--- config.mk ---
export PLATFORM = asap7
export DESIGN_NAME = issue_scoreboard
export DESIGN_NICKNAME = d
export VERILOG_FILES = /design/src/rtl/issue_scoreboard_pkg.sv /design/src/rtl/sb_busy_vector.sv /design/src/rtl/issue_scoreboard.sv
export SDC_FILE = /design/constraint.sdc
export NUM_CORES = 1
export LEC_CHECK = 0
export BUFFER_PORTS_ARGS = -buffer_cell BUFx4_ASAP7_75t_R
export CAP_MARGIN = 10
export CORE_ASPECT_RATIO = 0.9
export CORE_MARGIN = 2.5
export CORE_UTILIZATION = 60
export CORNER = WC
export CTS_CLUSTER_DIAMETER = 10
export DETAILED_ROUTE_END_ITERATION = 16
export GPL_ROUTABILITY_DRIVEN = 0
export GPL_TIMING_DRIVEN = 0
export PLACE_DENSITY = 0.81
export SLEW_MARGIN = 0
export SYNTH_ARGS = -nofsm -noshare
export SYNTH_HDL_FRONTEND = slang
export SYNTH_SLANG_ARGS = --single-unit
export TNS_END_PERCENT = 100
--- constraint.sdc ---
# times in ps, capacitances in fF
create_clock -name I_CLOCK -period 770 [get_ports I_CLOCK]
set_input_delay 154 -clock I_CLOCK [delete_from_list [all_inputs] [get_ports I_CLOCK]]
set_output_delay 154 -clock I_CLOCK [all_outputs]
set_load 5 [all_outputs]
--- src/rtl/issue_scoreboard_pkg.sv ---
// issue_scoreboard_pkg: shared sizes and FSM encoding
// for the decode-to-execute issue scoreboard.
package issue_scoreboard_pkg;

  localparam int NUM_REGS      = 16;
  localparam int REG_ID_WIDTH  = 4;
  localparam int NUM_VREGS     = 64;
  localparam int VREG_ID_WIDTH = 6;
  localparam int CC_CNT_WIDTH  = 2;
  localparam int FLUSH_CYCLES  = 1;
  localparam int FLUSH_CNT_WIDTH =
    (FLUSH_CYCLES < 2) ? 1 : $clog2(FLUSH_CYCLES + 1);

  typedef enum logic [1:0] {
    SB_IDLE   = 2'd0,
    SB_FLUSH  = 2'd1,
    SB_HALTED = 2'd2
  } sb_state_e;

endpackage

--- src/rtl/sb_busy_vector.sv ---
// sb_busy_vector: per-register in-flight bits; set beats clear
// on the same index; read ports for sources, dest and retire.
module sb_busy_vector #(
  parameter int DEPTH = 16,
  parameter int IW    = $clog2(DEPTH)
) (
  input  logic          clk,
  input  logic          rst,
  input  logic          set_en,
  input  logic [IW-1:0] set_idx,
  input  logic          clr_en,
  input  logic [IW-1:0] clr_idx,
  input  logic [IW-1:0] rd0_idx,
  input  logic [IW-1:0] rd1_idx,
  output logic          rd0_busy,
  output logic          rd1_busy,
  output logic          set_busy,
  output logic          clr_busy
);

  logic [DEPTH-1:0] busy_q;
  logic [DEPTH-1:0] busy_d;

  always_comb begin
    busy_d = busy_q;
    if (clr_en) busy_d[clr_idx] = 1'b0;
    if (set_en) busy_d[set_idx] = 1'b1;
  end

  always_ff @(negedge clk or posedge rst) begin
    if (rst) busy_q <= '0;
    else     busy_q <= busy_d;
  end

  assign rd0_busy = busy_q[rd0_idx];
  assign rd1_busy = busy_q[rd1_idx];
  assign set_busy = busy_q[set_idx];
  assign clr_busy = busy_q[clr_idx];

endmodule

--- src/rtl/issue_scoreboard.sv ---
// issue_scoreboard: holds dependent instructions in decode,
// squashes wrong-path slots and parks the front end on HALT.
module issue_scoreboard
  import issue_scoreboard_pkg::*;
(
  input  logic                     I_CLOCK,
  input  logic                     I_RESET,
  input  logic                     I_LOCK,
  input  logic                     I_GPUStallSignal,
  input  logic                     I_Issue_Valid,
  input  logic [REG_ID_WIDTH-1:0]  I_Src1RegIdx,
  input  logic [REG_ID_WIDTH-1:0]  I_Src2RegIdx,
  input  logic                     I_Src1Used,
  input  logic                     I_Src2Used,
  input  logic [VREG_ID_WIDTH-1:0] I_VSrc1RegIdx,
  input  logic [VREG_ID_WIDTH-1:0] I_VSrc2RegIdx,
  input  logic                     I_VSrc1Used,
  input  logic                     I_VSrc2Used,
  input  logic [REG_ID_WIDTH-1:0]  I_DestRegIdx,
  input  logic                     I_RegWEn,
  input  logic [VREG_ID_WIDTH-1:0] I_DestVRegIdx,
  input  logic                     I_VRegWEn,
  input  logic                     I_CCWEn,
  input  logic                     I_CCRead,
  input  logic                     I_IsHalt,
  input  logic                     I_BranchTaken,
  input  logic                     I_WB_Valid,
  input  logic [REG_ID_WIDTH-1:0]  I_WB_DestRegIdx,
  input  logic                     I_WB_RegWEn,
  input  logic [VREG_ID_WIDTH-1:0] I_WB_DestVRegIdx,
  input  logic                     I_WB_VRegWEn,
  input  logic                     I_WB_CCWEn,
  output logic                     O_Issue,
  output logic                     O_Stall,
  output logic                     O_Flush,
  output logic                     O_Halted,
  output logic [CC_CNT_WIDTH-1:0]  O_CCPending,
  output logic                     O_Error
);

  localparam logic [CC_CNT_WIDTH-1:0] CC_MAX = '1;
  localparam logic [FLUSH_CNT_WIDTH-1:0] F_LOAD =
    FLUSH_CNT_WIDTH'(FLUSH_CYCLES);
  localparam logic [FLUSH_CNT_WIDTH-1:0] F_ONE =
    FLUSH_CNT_WIDTH'(1);

  sb_state_e                  state_q, state_d;
  logic [FLUSH_CNT_WIDTH-1:0] fcnt_q, fcnt_d;
  logic [CC_CNT_WIDTH-1:0]    cc_q, cc_d;
  logic                       err_q, err_d;

  logic s1_busy, s2_busy, d_busy, wb_busy;
  logic v1_busy, v2_busy, vd_busy, vwb_busy;
  logic s_set, s_clr, v_set, v_clr;
  logic hazard, gate, cc_inc, cc_dec;

  assign s_set = O_Issue & I_RegWEn;
  assign s_clr = I_WB_Valid & I_WB_RegWEn;
  assign v_set = O_Issue & I_VRegWEn;
  assign v_clr = I_WB_Valid & I_WB_VRegWEn;

  sb_busy_vector #(.DEPTH(NUM_REGS)) u_sreg (
    .clk      (I_CLOCK),
    .rst      (I_RESET),
    .set_en   (s_set),
    .set_idx  (I_DestRegIdx),
    .clr_en   (s_clr),
    .clr_idx  (I_WB_DestRegIdx),
    .rd0_idx  (I_Src1RegIdx),
    .rd1_idx  (I_Src2RegIdx),
    .rd0_busy (s1_busy),
    .rd1_busy (s2_busy),
    .set_busy (d_busy),
    .clr_busy (wb_busy)
  );

  sb_busy_vector #(.DEPTH(NUM_VREGS)) u_vreg (
    .clk      (I_CLOCK),
    .rst      (I_RESET),
    .set_en   (v_set),
    .set_idx  (I_DestVRegIdx),
    .clr_en   (v_clr),
    .clr_idx  (I_WB_DestVRegIdx),
    .rd0_idx  (I_VSrc1RegIdx),
    .rd1_idx  (I_VSrc2RegIdx),
    .rd0_busy (v1_busy),
    .rd1_busy (v2_busy),
    .set_busy (vd_busy),
    .clr_busy (vwb_busy)
  );

  // Registered state only: a retire this cycle is not bypassed.
  assign hazard = (I_Src1Used  & s1_busy)
                | (I_Src2Used  & s2_busy)
                | (I_VSrc1Used & v1_busy)
                | (I_VSrc2Used & v2_busy)
                | (I_RegWEn    & d_busy)
                | (I_VRegWEn   & vd_busy)
                | (I_CCRead    & (cc_q != '0))
                | (I_CCWEn     & (cc_q == CC_MAX));

  assign gate = I_LOCK & ~I_GPUStallSignal & ~I_BranchTaken;

  assign O_Issue = I_Issue_Valid & gate
                 & (state_q == SB_IDLE) & ~hazard;
  assign O_Flush = I_BranchTaken | (state_q == SB_FLUSH);
  assign O_Stall = I_Issue_Valid & I_LOCK
                 & ~O_Issue & ~O_Flush;

  assign cc_inc = O_Issue & I_CCWEn;
  assign cc_dec = I_WB_Valid & I_WB_CCWEn;

  always_comb begin
    cc_d = cc_q;
    if (cc_inc & ~cc_dec)
      cc_d = cc_q + 1'b1;
    else if (~cc_inc & cc_dec & (cc_q != '0))
      cc_d = cc_q - 1'b1;
  end

  always_comb begin
    err_d = err_q
          | (s_clr & ~wb_busy)
          | (v_clr & ~vwb_busy)
          | (cc_dec & (cc_q == '0));
  end

  always_comb begin
    state_d = state_q;
    fcnt_d  = fcnt_q;
    unique case (state_q)
      SB_IDLE: begin
        if (I_BranchTaken) begin
          state_d = SB_FLUSH;
          fcnt_d  = F_LOAD;
        end else if (O_Issue & I_IsHalt) begin
          state_d = SB_HALTED;
        end
      end
      SB_FLUSH: begin
        if (I_BranchTaken) begin
          fcnt_d = F_LOAD;
        end else if (!I_GPUStallSignal) begin
          fcnt_d = fcnt_q - 1'b1;
          if (fcnt_q == F_ONE) state_d = SB_IDLE;
        end
      end
      SB_HALTED: begin
        state_d = SB_HALTED;
      end
      default: begin
        state_d = SB_IDLE;
        fcnt_d  = '0;
      end
    endcase
  end

  always_ff @(negedge I_CLOCK or posedge I_RESET) begin
    if (I_RESET) begin
      state_q <= SB_IDLE;
      fcnt_q  <= '0;
      cc_q    <= '0;
      err_q   <= 1'b0;
    end else begin
      state_q <= state_d;
      fcnt_q  <= fcnt_d;
      cc_q    <= cc_d;
      err_q   <= err_d;
    end
  end

  assign O_Halted    = (state_q == SB_HALTED);
  assign O_CCPending = cc_q;
  assign O_Error     = err_q;

endmodule
==> summary.txt, run 1 <==
Run status
  • Status: finished with violations
  • Failing checks: negative setup slack

Drt
  • M3 routed WL: roughly 1.7 mm
  • DR WL/cell: about 2.9 µm
  • WL M2: approximately 1.2 mm
  • ANT nets after route: 0
  • Initial DRC Count: 469
  • DRC viols: 0
  • Vias: approximately 12000
  • Post-Route WL: a little under 4 mm
  • TritonRoute pass-1 iters: 4
  • Vias/cell: approximately 8.5
  • M4 wire length: around 940 µm

CTS
  • CTS tree: built
  • CTS Buffer Depth: 2
  • Clock latency on the worst-skew pair: 137 ps
  • TritonCTS buffer count: 9
  • Clock net sink count: 86
  • Hold Buf Count CTS: 0
  • Clk root buf: BUFx4
  • H-tree levels: 3
  • Clk slew on worst S/H paths: 25 ps

Critical path
  • Crit path cell chain: NOR2x2, AO21x1, AO222x2, OR4x1, OA211x2, OAI21x1, AND4x2, BUFx6f, NOR3x2, BUFx6f
  • Worst setup SP type: flip-flop
  • Worst Path Required: 616 ps
  • Slowest CP cell: DFFASRHQNx1
  • Slowest stage delay, CP: between 100 and 150 ps
  • CP endpoint kind: primary output
  • Cell mode on critical path: BUFx6f
  • Max FO, Critical Path: 3
  • Crit path kind: flip-flop to primary output
  • Worst EP arrival: 1040 ps

Power
  • Sw power: roughly 160 µW
  • Reg power frac: 0.309
  • Leak Pwr: between 1500 and 2000 nW
  • Comb pwr share: 0.349
  • Power Internal: approximately 230 µW
  • Peak VDD IR: ~1.2 mV
  • Clock group share of total power: 0.342
  • Switching Fraction: 0.411
  • Pwr/cell area: between 2000 and 3000 nW/µm²

Synthesis
  • Top cells by area in the synthesized netlist: DFFASRHQNx1 (28%), OA211x2 (9.0%), NAND2x1 (8.4%)
  • Top-area cell type share of the netlist area: 0.279
  • Post-synthesis simple-gate area fraction: 0.261
  • FFs w/ async S/R, synth: 1.00
  • Count leader, synth: NAND2x1
  • Cell taking the most area after synthesis: DFFASRHQNx1
  • Avg Synthesized Cell Area: about 0.12 µm²
  • Synth cell types: 38
  • Synth Warn #: 1
  • Flop and latch count out of synthesis: 86
  • Post-synthesis compound-gate area fraction: 0.360
  • Most frequent cells after synthesis: NAND2x1 (112), INVx1 (103), AO21x1 (97)
  • Main synth FF type: DFFASRHQNx1
  • Largest family of logic cells by synthesized area: compound AO/OA/AOI/OAI gates
  • Adder-Cell Fraction of Synth Area: 0
  • Synth Cell Area: between 100 and 150 µm²
  • Xor/xnor cell area share of the yosys netlist: 0.00137
  • Post-Synthesis Cells: 992
  • Sequential-to-total area share from yosys stat: 0.279

GRT
  • Pin count of the biggest net entering global routing: 40
  • First-pass GRT wire length: between 5 and 6 mm
  • Vias in the first global route: about 10000
  • All-Layer GR Usage: 0.126
  • Total gr overflow: 0

Floorplanning
  • IO Pins: 66
  • Die area: roughly 360 µm²
  • Std-Cell Core Area: roughly 190 µm²
  • Initial Utilization: 0.616
  • Num rows: 48
  • Chip Width: 19.7 µm
  • Die Ht: ~18 µm

Job
  • Max-capacitance violation count: 0

STA
  • Tightest Pin Transition: around 210 ps
  • Setup slack after layout: -424 ps
  • Relative slew margins: 0.346
  • # setup viols final: 91
  • Fin. Hold Viols: 0
  • Fin. max-slew vios: 0
  • Max Clock Skew: around 15 ps
  • RSZ-0062 raised after global routing: yes

Layout
  • NumNets Final: 1336
  • FF+latch area: approximately 33 µm²
  • Ant diodes: 0
  • # fillers: 1048
  • Multi-input logic area: about 74 µm²
  • Area growth syn-to-layout: 24.0%
  • Layout cell share with drive strength beyond 1: 0.368
  • Post-route cell area: approximately 140 µm²

Placement
  • DP Wirelength: about 2.8 mm
  • Place WS: -408 ps
  • Port buffer count: 50
  • Placed inst area: around 130 µm²

Worst hold path
  • Min-Delay Path Class: flip-flop to flip-flop
stage by stage:
step / util / power [mW] / setup TNS (ps) / hold WS (ps) / cells
final: 0.764 / 0.393 / -21042 / 109 / 1378
after global routing: 0.764 / 0.405 / -21139 / 112 / 1378
after CTS: 0.760 / 0.384 / -19587 / 108 / 1374
after detailed placement: 0.692 / 0.263 / -32457 / 108 / 1225
after global placement: 0.689 / 0.262 / -36553 / 107 / 1223
after floorplan: - / 0.236 / -23081 / 104 / 1077
logic make-up after synthesis:
| family | Yosys count |
|---|---|
| flops | 86 |
| simple gates | 336 |
| xor+xnor | 1 |
| buf+inv | 194 |
| other cells | 1 |
| compound gates | 374 |
layer usage:
layer / GRT usage / part of all wire
M6: 0 / 0.0073
M2: 0.281 / 0.29
M5: 0.0367 / 0.034
M7: 0 / 0
M4: 0.0901 / 0.24
M3: 0.218 / 0.43
worst paths after layout:
kind,startpoint,to,slack (ps),depth (start not counted)
min reg2reg,u_sreg.busy_q[0],u_sreg.busy_q[0],109,2
min in group asynchronous,I_RESET,u_vreg.busy_q[50],428,2
max,u_vreg.busy_q[4],O_Stall,-424,10
max reg2reg,u_vreg.busy_q[4],u_vreg.busy_q[23],78,12
min,u_sreg.busy_q[0],u_sreg.busy_q[0],109,2
max in group asynchronous,I_RESET,u_vreg.busy_q[22],241,3
cell usage in the layout, fill, tap and decap left out, drive strengths merged:
master	count
BUF	205
DFFASRHQN	86
AO31	1
XNOR2	1
AO221	5
AO32	21
AO222	3
OR3	50
AOI221	1
AOI211	1
AOI22	3
OA221	4
NOR3	2
AND5	4
OAI21	9
AO21	137
OA21	13
AND2	48
AND3	32
AND4	26
INV	190
OR4	24
OA22	9
OAI22	1
TIEHI	86
NOR2	33
AOI21	66
NAND2	112
CKINVDC	4
OR2	5
OA222	10
OA211	90
registers in the layout, summed over array words and instances, names as in the netlist:
signal / cells
fcnt_q: 1
O_CCPending: 2
O_Error: 1
u_vreg.busy_q: 64
state_q: 2
u_sreg.busy_q: 16
area by class of cell:
type                            instances  area share
Multi-Input combinational cell        711       0.508
Sequential cell                        86       0.225
Timing Repair Buffer                  104      0.0728
Buffer                                 90      0.0666
Clock inverter                         91      0.0359
Inverter                              103      0.0338
Tie cell                               86      0.0260
Tap cell                               96      0.0193
Clock buffer                           11      0.0124
power by group through the flow:
stage | clock [mW] | sequential, mW | combinational [mW]
2_1_floorplan | 0.0195 | 0.119 | 0.0976
3_3_place_gp | 0.0195 | 0.126 | 0.116
3_5_place_dp | 0.0195 | 0.126 | 0.118
4_1_cts | 0.131 | 0.120 | 0.133
5_1_grt | 0.143 | 0.121 | 0.141
6_report | 0.134 | 0.121 | 0.137
worst max-delay path: cells and delay by family, from the launching register on:
kind	cells	cell delay, ps
AOI/OAI and AO/OA	4	176
buffers and inverters	2	67
DFF	1	118
and+or+nand+nor	4	155
timing repair:
| item | in CTS | in global routing |
|---|---|---|
| resized for setup | 70 | 18 |
| setup endpoints to repair | 91 | 91 |
| cloned | 1 | 1 |
| pin swaps | 14 | 7 |
| setup buffers | 47 | 4 |
No activity file was read; power rests on OpenSTA's default activity.
==> inputs of run 2 (changes only) <==
--- a/config.mk
+++ b/config.mk
@@ -19,5 +19,7 @@
 export SLEW_MARGIN = 0
 export SYNTH_ARGS = -nofsm -noshare
 export SYNTH_HDL_FRONTEND = slang
+export SYNTH_HIERARCHICAL = 1
+export SYNTH_MINIMUM_KEEP_SIZE = 0
 export SYNTH_SLANG_ARGS = --single-unit
 export TNS_END_PERCENT = 100
==> run 2 against run 1 <==
  * Flip-flop and latch count stayed put
  * Hold slack got worse by 8.1 ps
  * Final area decreased by 0.64%
  * Synthesized cell count fell by 0.60%
  * Critical path type unchanged
  * The run still ends with negative setup slack unresolved
  * Via count fell by 1.9%
  * Clock power fell by 7%
  * Area after synthesis hardly changed
  * Critical path depth grew 2
  * Cell count fell by 1.2%
==> summary.txt, run 2 <==
Synthesis
  • Post-Synthesis Cells: 986 (-0.60%)
  • Sequential-to-total area share from yosys stat: 0.279 (about the same)
  • Synth Warn #: 34 (+33)
  • Main synth FF type: DFFASRHQNx1
  • Synth Cell Area: 117 µm² (about the same)
  • FFs w/ async S/R, synth: 1.00 (unchanged)
  • Most frequent cells after synthesis: NAND2x1 (129), AO21x1 (124), INVx1 (113)
  • Avg Synthesized Cell Area: 0.119 µm² (+0.58%)
  • Synth cell types: 42 (+11%)
  • Cell taking the most area after synthesis: DFFASRHQNx1
  • Top cells by area in the synthesized netlist: DFFASRHQNx1 (28%), OA211x2 (11%), NAND2x1 (9.7%)
  • Flop and latch count out of synthesis: 86 (unchanged)
  • Top-area cell type share of the netlist area: 0.279 (about the same)
  • Count leader, synth: NAND2x1

Placement
  • Place WS: -541 ps (-133 ps)
  • DP Wirelength: 2.77 mm (-1.7%)
  • Placed inst area: 132 µm² (+0.26%)
  • Port buffer count: 56 (+12%)
  • Inst Count DP: 1223 (-0.16%)

Drt
  • Initial DRC Count: 486 (+3.6%)
  • DRC viols: 0 (unchanged)
  • DR WL/cell: 2.72 µm (-5.3%)
  • Post-Route WL: 3.70 mm (-6.4%)
  • M4 wire length: 873 µm (-7.1%)
  • ANT nets after route: 0 (unchanged)
  • M3 routed WL: 1.58 mm (-6.7%)
  • TritonRoute pass-1 iters: 4 (unchanged)
  • WL M2: 1.13 mm (-2.0%)
  • Vias/cell: 8.41 (-0.65%)
  • Vias: 11446 (-1.9%)
  • Max layer used: M6

Critical path
  • Max FO, Critical Path: 4 (+1)
  • Worst setup SP type: flip-flop
  • Reg-to-reg slack, setup: -47 ps (-126 ps)
  • CP endpoint kind: primary output
  • Worst EP arrival: 1115 ps (+75 ps)
  • Crit path kind: flip-flop to primary output
  • Worst Path Required: 616 ps (about the same)

Floorplanning
  • IO Pins: 66 (unchanged)
  • Std-Cell Core Area: 190 µm² (unchanged)
  • Die Ht: 18.2 µm (about the same)
  • Die area: 359 µm² (about the same)
  • Initial Utilization: 0.616 (about the same)
  • Chip Width: 19.7 µm (about the same)
  • Num rows: 48 (unchanged)

Layout
  • Post-route cell area: 144 µm² (-0.64%)
  • Commonest non-fill, non-tap cell in the layout: INVx1
  • Area growth syn-to-layout: 23.2%
  • NumNets Final: 1319 (-1.3%)
  • Ant diodes: 0 (unchanged)
  • Top Registers: u_vreg/busy_q (64), u_sreg/busy_q (16)
  • Max FFs per register: 64 (unchanged)
  • Fin cells: 1361 (-1.2%)
  • Largest Register: u_vreg/busy_q
  • Layout cell share with drive strength beyond 1: 0.313 (-0.0551)
  • Commonest cells after routing, fill and taps aside: INVx1 (185), AO21x1 (124), NAND2x1 (123)

Power
  • Comb pwr share: 0.348 (about the same)
  • Power Internal: 227 µW (-1.4%)
  • Leak Pwr: 1580 nW (-1.9%)
  • Sw power: 160 µW (-0.81%)
  • Reg power frac: 0.330 (+0.021)
  • Pwr/cell area: 2700 nW/µm² (-0.49%)
  • Peak VDD IR: 1.67 mV (+35%)
  • Clock group share of total power: 0.322 (-0.020)
  • Switching Fraction: 0.412 (+0.00137)

STA
  • Tightest Pin Transition: 215 ps (+6.12 ps)
  • Max Clock Skew: 13.3 ps (-2.06 ps)
  • Setup slack after layout: -499 ps (-75.0 ps)
  • # setup viols final: 91 (unchanged)
  • RSZ-0062 raised after global routing: yes
  • Relative slew margins: 0.327 (-0.0191)
  • Fin. Hold Viols: 0 (unchanged)
  • Fin. max-slew vios: 0 (unchanged)
  • Min Hold Slack: 101 ps (-8.15 ps)

Run status
  • Status: finished with violations
  • Failing checks: negative setup slack

CTS
  • CTS tree: built
  • Clock net sink count: 86 (unchanged)
  • Clk slew on worst S/H paths: 22 ps (-3 ps)
  • TritonCTS buffer count: 9 (unchanged)
  • H-tree levels: 3 (unchanged)
  • Clock latency on the worst-skew pair: 131 ps (-5 ps)
  • Clk root buf: BUFx4
  • CTS Buffer Depth: 2 (unchanged)
  • Hold Buf Count CTS: 0 (unchanged)

GRT
  • Pin count of the biggest net entering global routing: 24 (-40%)
  • Total gr overflow: 0 (unchanged)
  • First-pass GRT wire length: 5.51 mm (-3.5%)
  • All-Layer GR Usage: 0.121 (-0.00486)
  • Vias in the first global route: 9943 (-3.0%)

Job
  • Max-capacitance violation count: 0 (unchanged)

Worst hold path
  • Min-Delay Path Class: flip-flop to flip-flop
-- run 2: cell types whose count changed after synthesis, moves of 10 or more --
| cell | delta |
|---|---|
| NAND2x1 | +17 |
| AO21x2 | -39 |
| BUFx6f | +12 |
| AO21x1 | +27 |
| OR3x1 | -13 |
| OA222x2 | -10 |
| OR5x1 | +12 |
| INVx1 | +10 |
| OA211x2 | +16 |
| AOI21x1 | -53 |
| OAI21x1 | +55 |
| AND4x1 | -14 |
| AND2x2 | -13 |
| BUFx2 | -41 |
-- run 2: logic make-up after synthesis --
family          share of synthesized area
flops                               0.279
simple gates                        0.256
other cells                       0.00112
buf+inv                             0.112
compound gates                      0.352
-- run 2: critical path: stages, from the launching register on --
cell and delay [ps]:
DFFASRHQNx1 117, NAND2x1 20, OA211x2 56, OA21x2 38
OR4x1 57, AND4x1 28, OR5x1 78, AO22x1 50
AOI211x1 27, AND3x1 45, BUFx6f 29, NOR3x2 18
BUFx6f 34
-- run 2: timing repair --
| item | in CTS | in global routing |
|---|---|---|
| gates cloned | 2 | 0 |
| pin swaps | 35 | 7 |
| setup buffers | 27 | 10 |
| endpoints found under the setup margin | 91 | 91 |
| gates resized for setup | 67 | 14 |
-- run 2: metal layers --
layer,vias to the layer above,global-route usage
M6,0,0
M4,155,0.0676
M1,3979,-
M7,-,0
M5,6,0.0318
M2,5811,0.281
M3,1495,0.217
-- run 2: cell type report --
type | instances | area [µm²]
clock buffers | 11 | 1.56
clock inverters | 91 | 5.26
tie cells | 86 | 3.76
multi-input cells | 704 | 72.3
inverters | 117 | 5.53
plain buffers | 73 | 10.0
repair buffers | 97 | 10.1
well taps | 96 | 2.80
flip-flops and latches | 86 | 32.6
fillers | 1026 | 45.7
-- run 2: metrics by stage --
step	power [mW]	TNS, ps	utilization
2_1_floorplan	0.244	-34171	-
6_report	0.388	-31957	0.759
5_1_grt	0.402	-32056	0.759
4_1_cts	0.381	-30385	0.753
3_5_place_dp	0.272	-42773	0.694
3_3_place_gp	0.270	-42775	0.691
-- run 2: final timing paths --
check,from,end,cells after the start
setup / recovery,u_vreg/busy_q[15],O_Stall,12
hold / removal,u_vreg/busy_q[56],u_vreg/busy_q[56],2
setup reg to reg,u_vreg/busy_q[15],u_sreg/busy_q[13],18
hold reg to reg,u_vreg/busy_q[56],u_vreg/busy_q[56],2
max in group asynchronous,I_RESET,u_vreg/busy_q[56],4
min in group asynchronous,I_RESET,O_CCPending[0],2
-- run 2: power groups by stage --
| stage | clock, mW | sequential, mW | combinational, mW |
|---|---|---|---|
| after floorplan | 0.0199 | 0.124 | 0.100 |
| after CTS | 0.124 | 0.127 | 0.130 |
| after global placement | 0.0199 | 0.130 | 0.120 |
| after detailed placement | 0.0199 | 0.131 | 0.122 |
| final | 0.125 | 0.128 | 0.135 |
| after global routing | 0.135 | 0.128 | 0.139 |
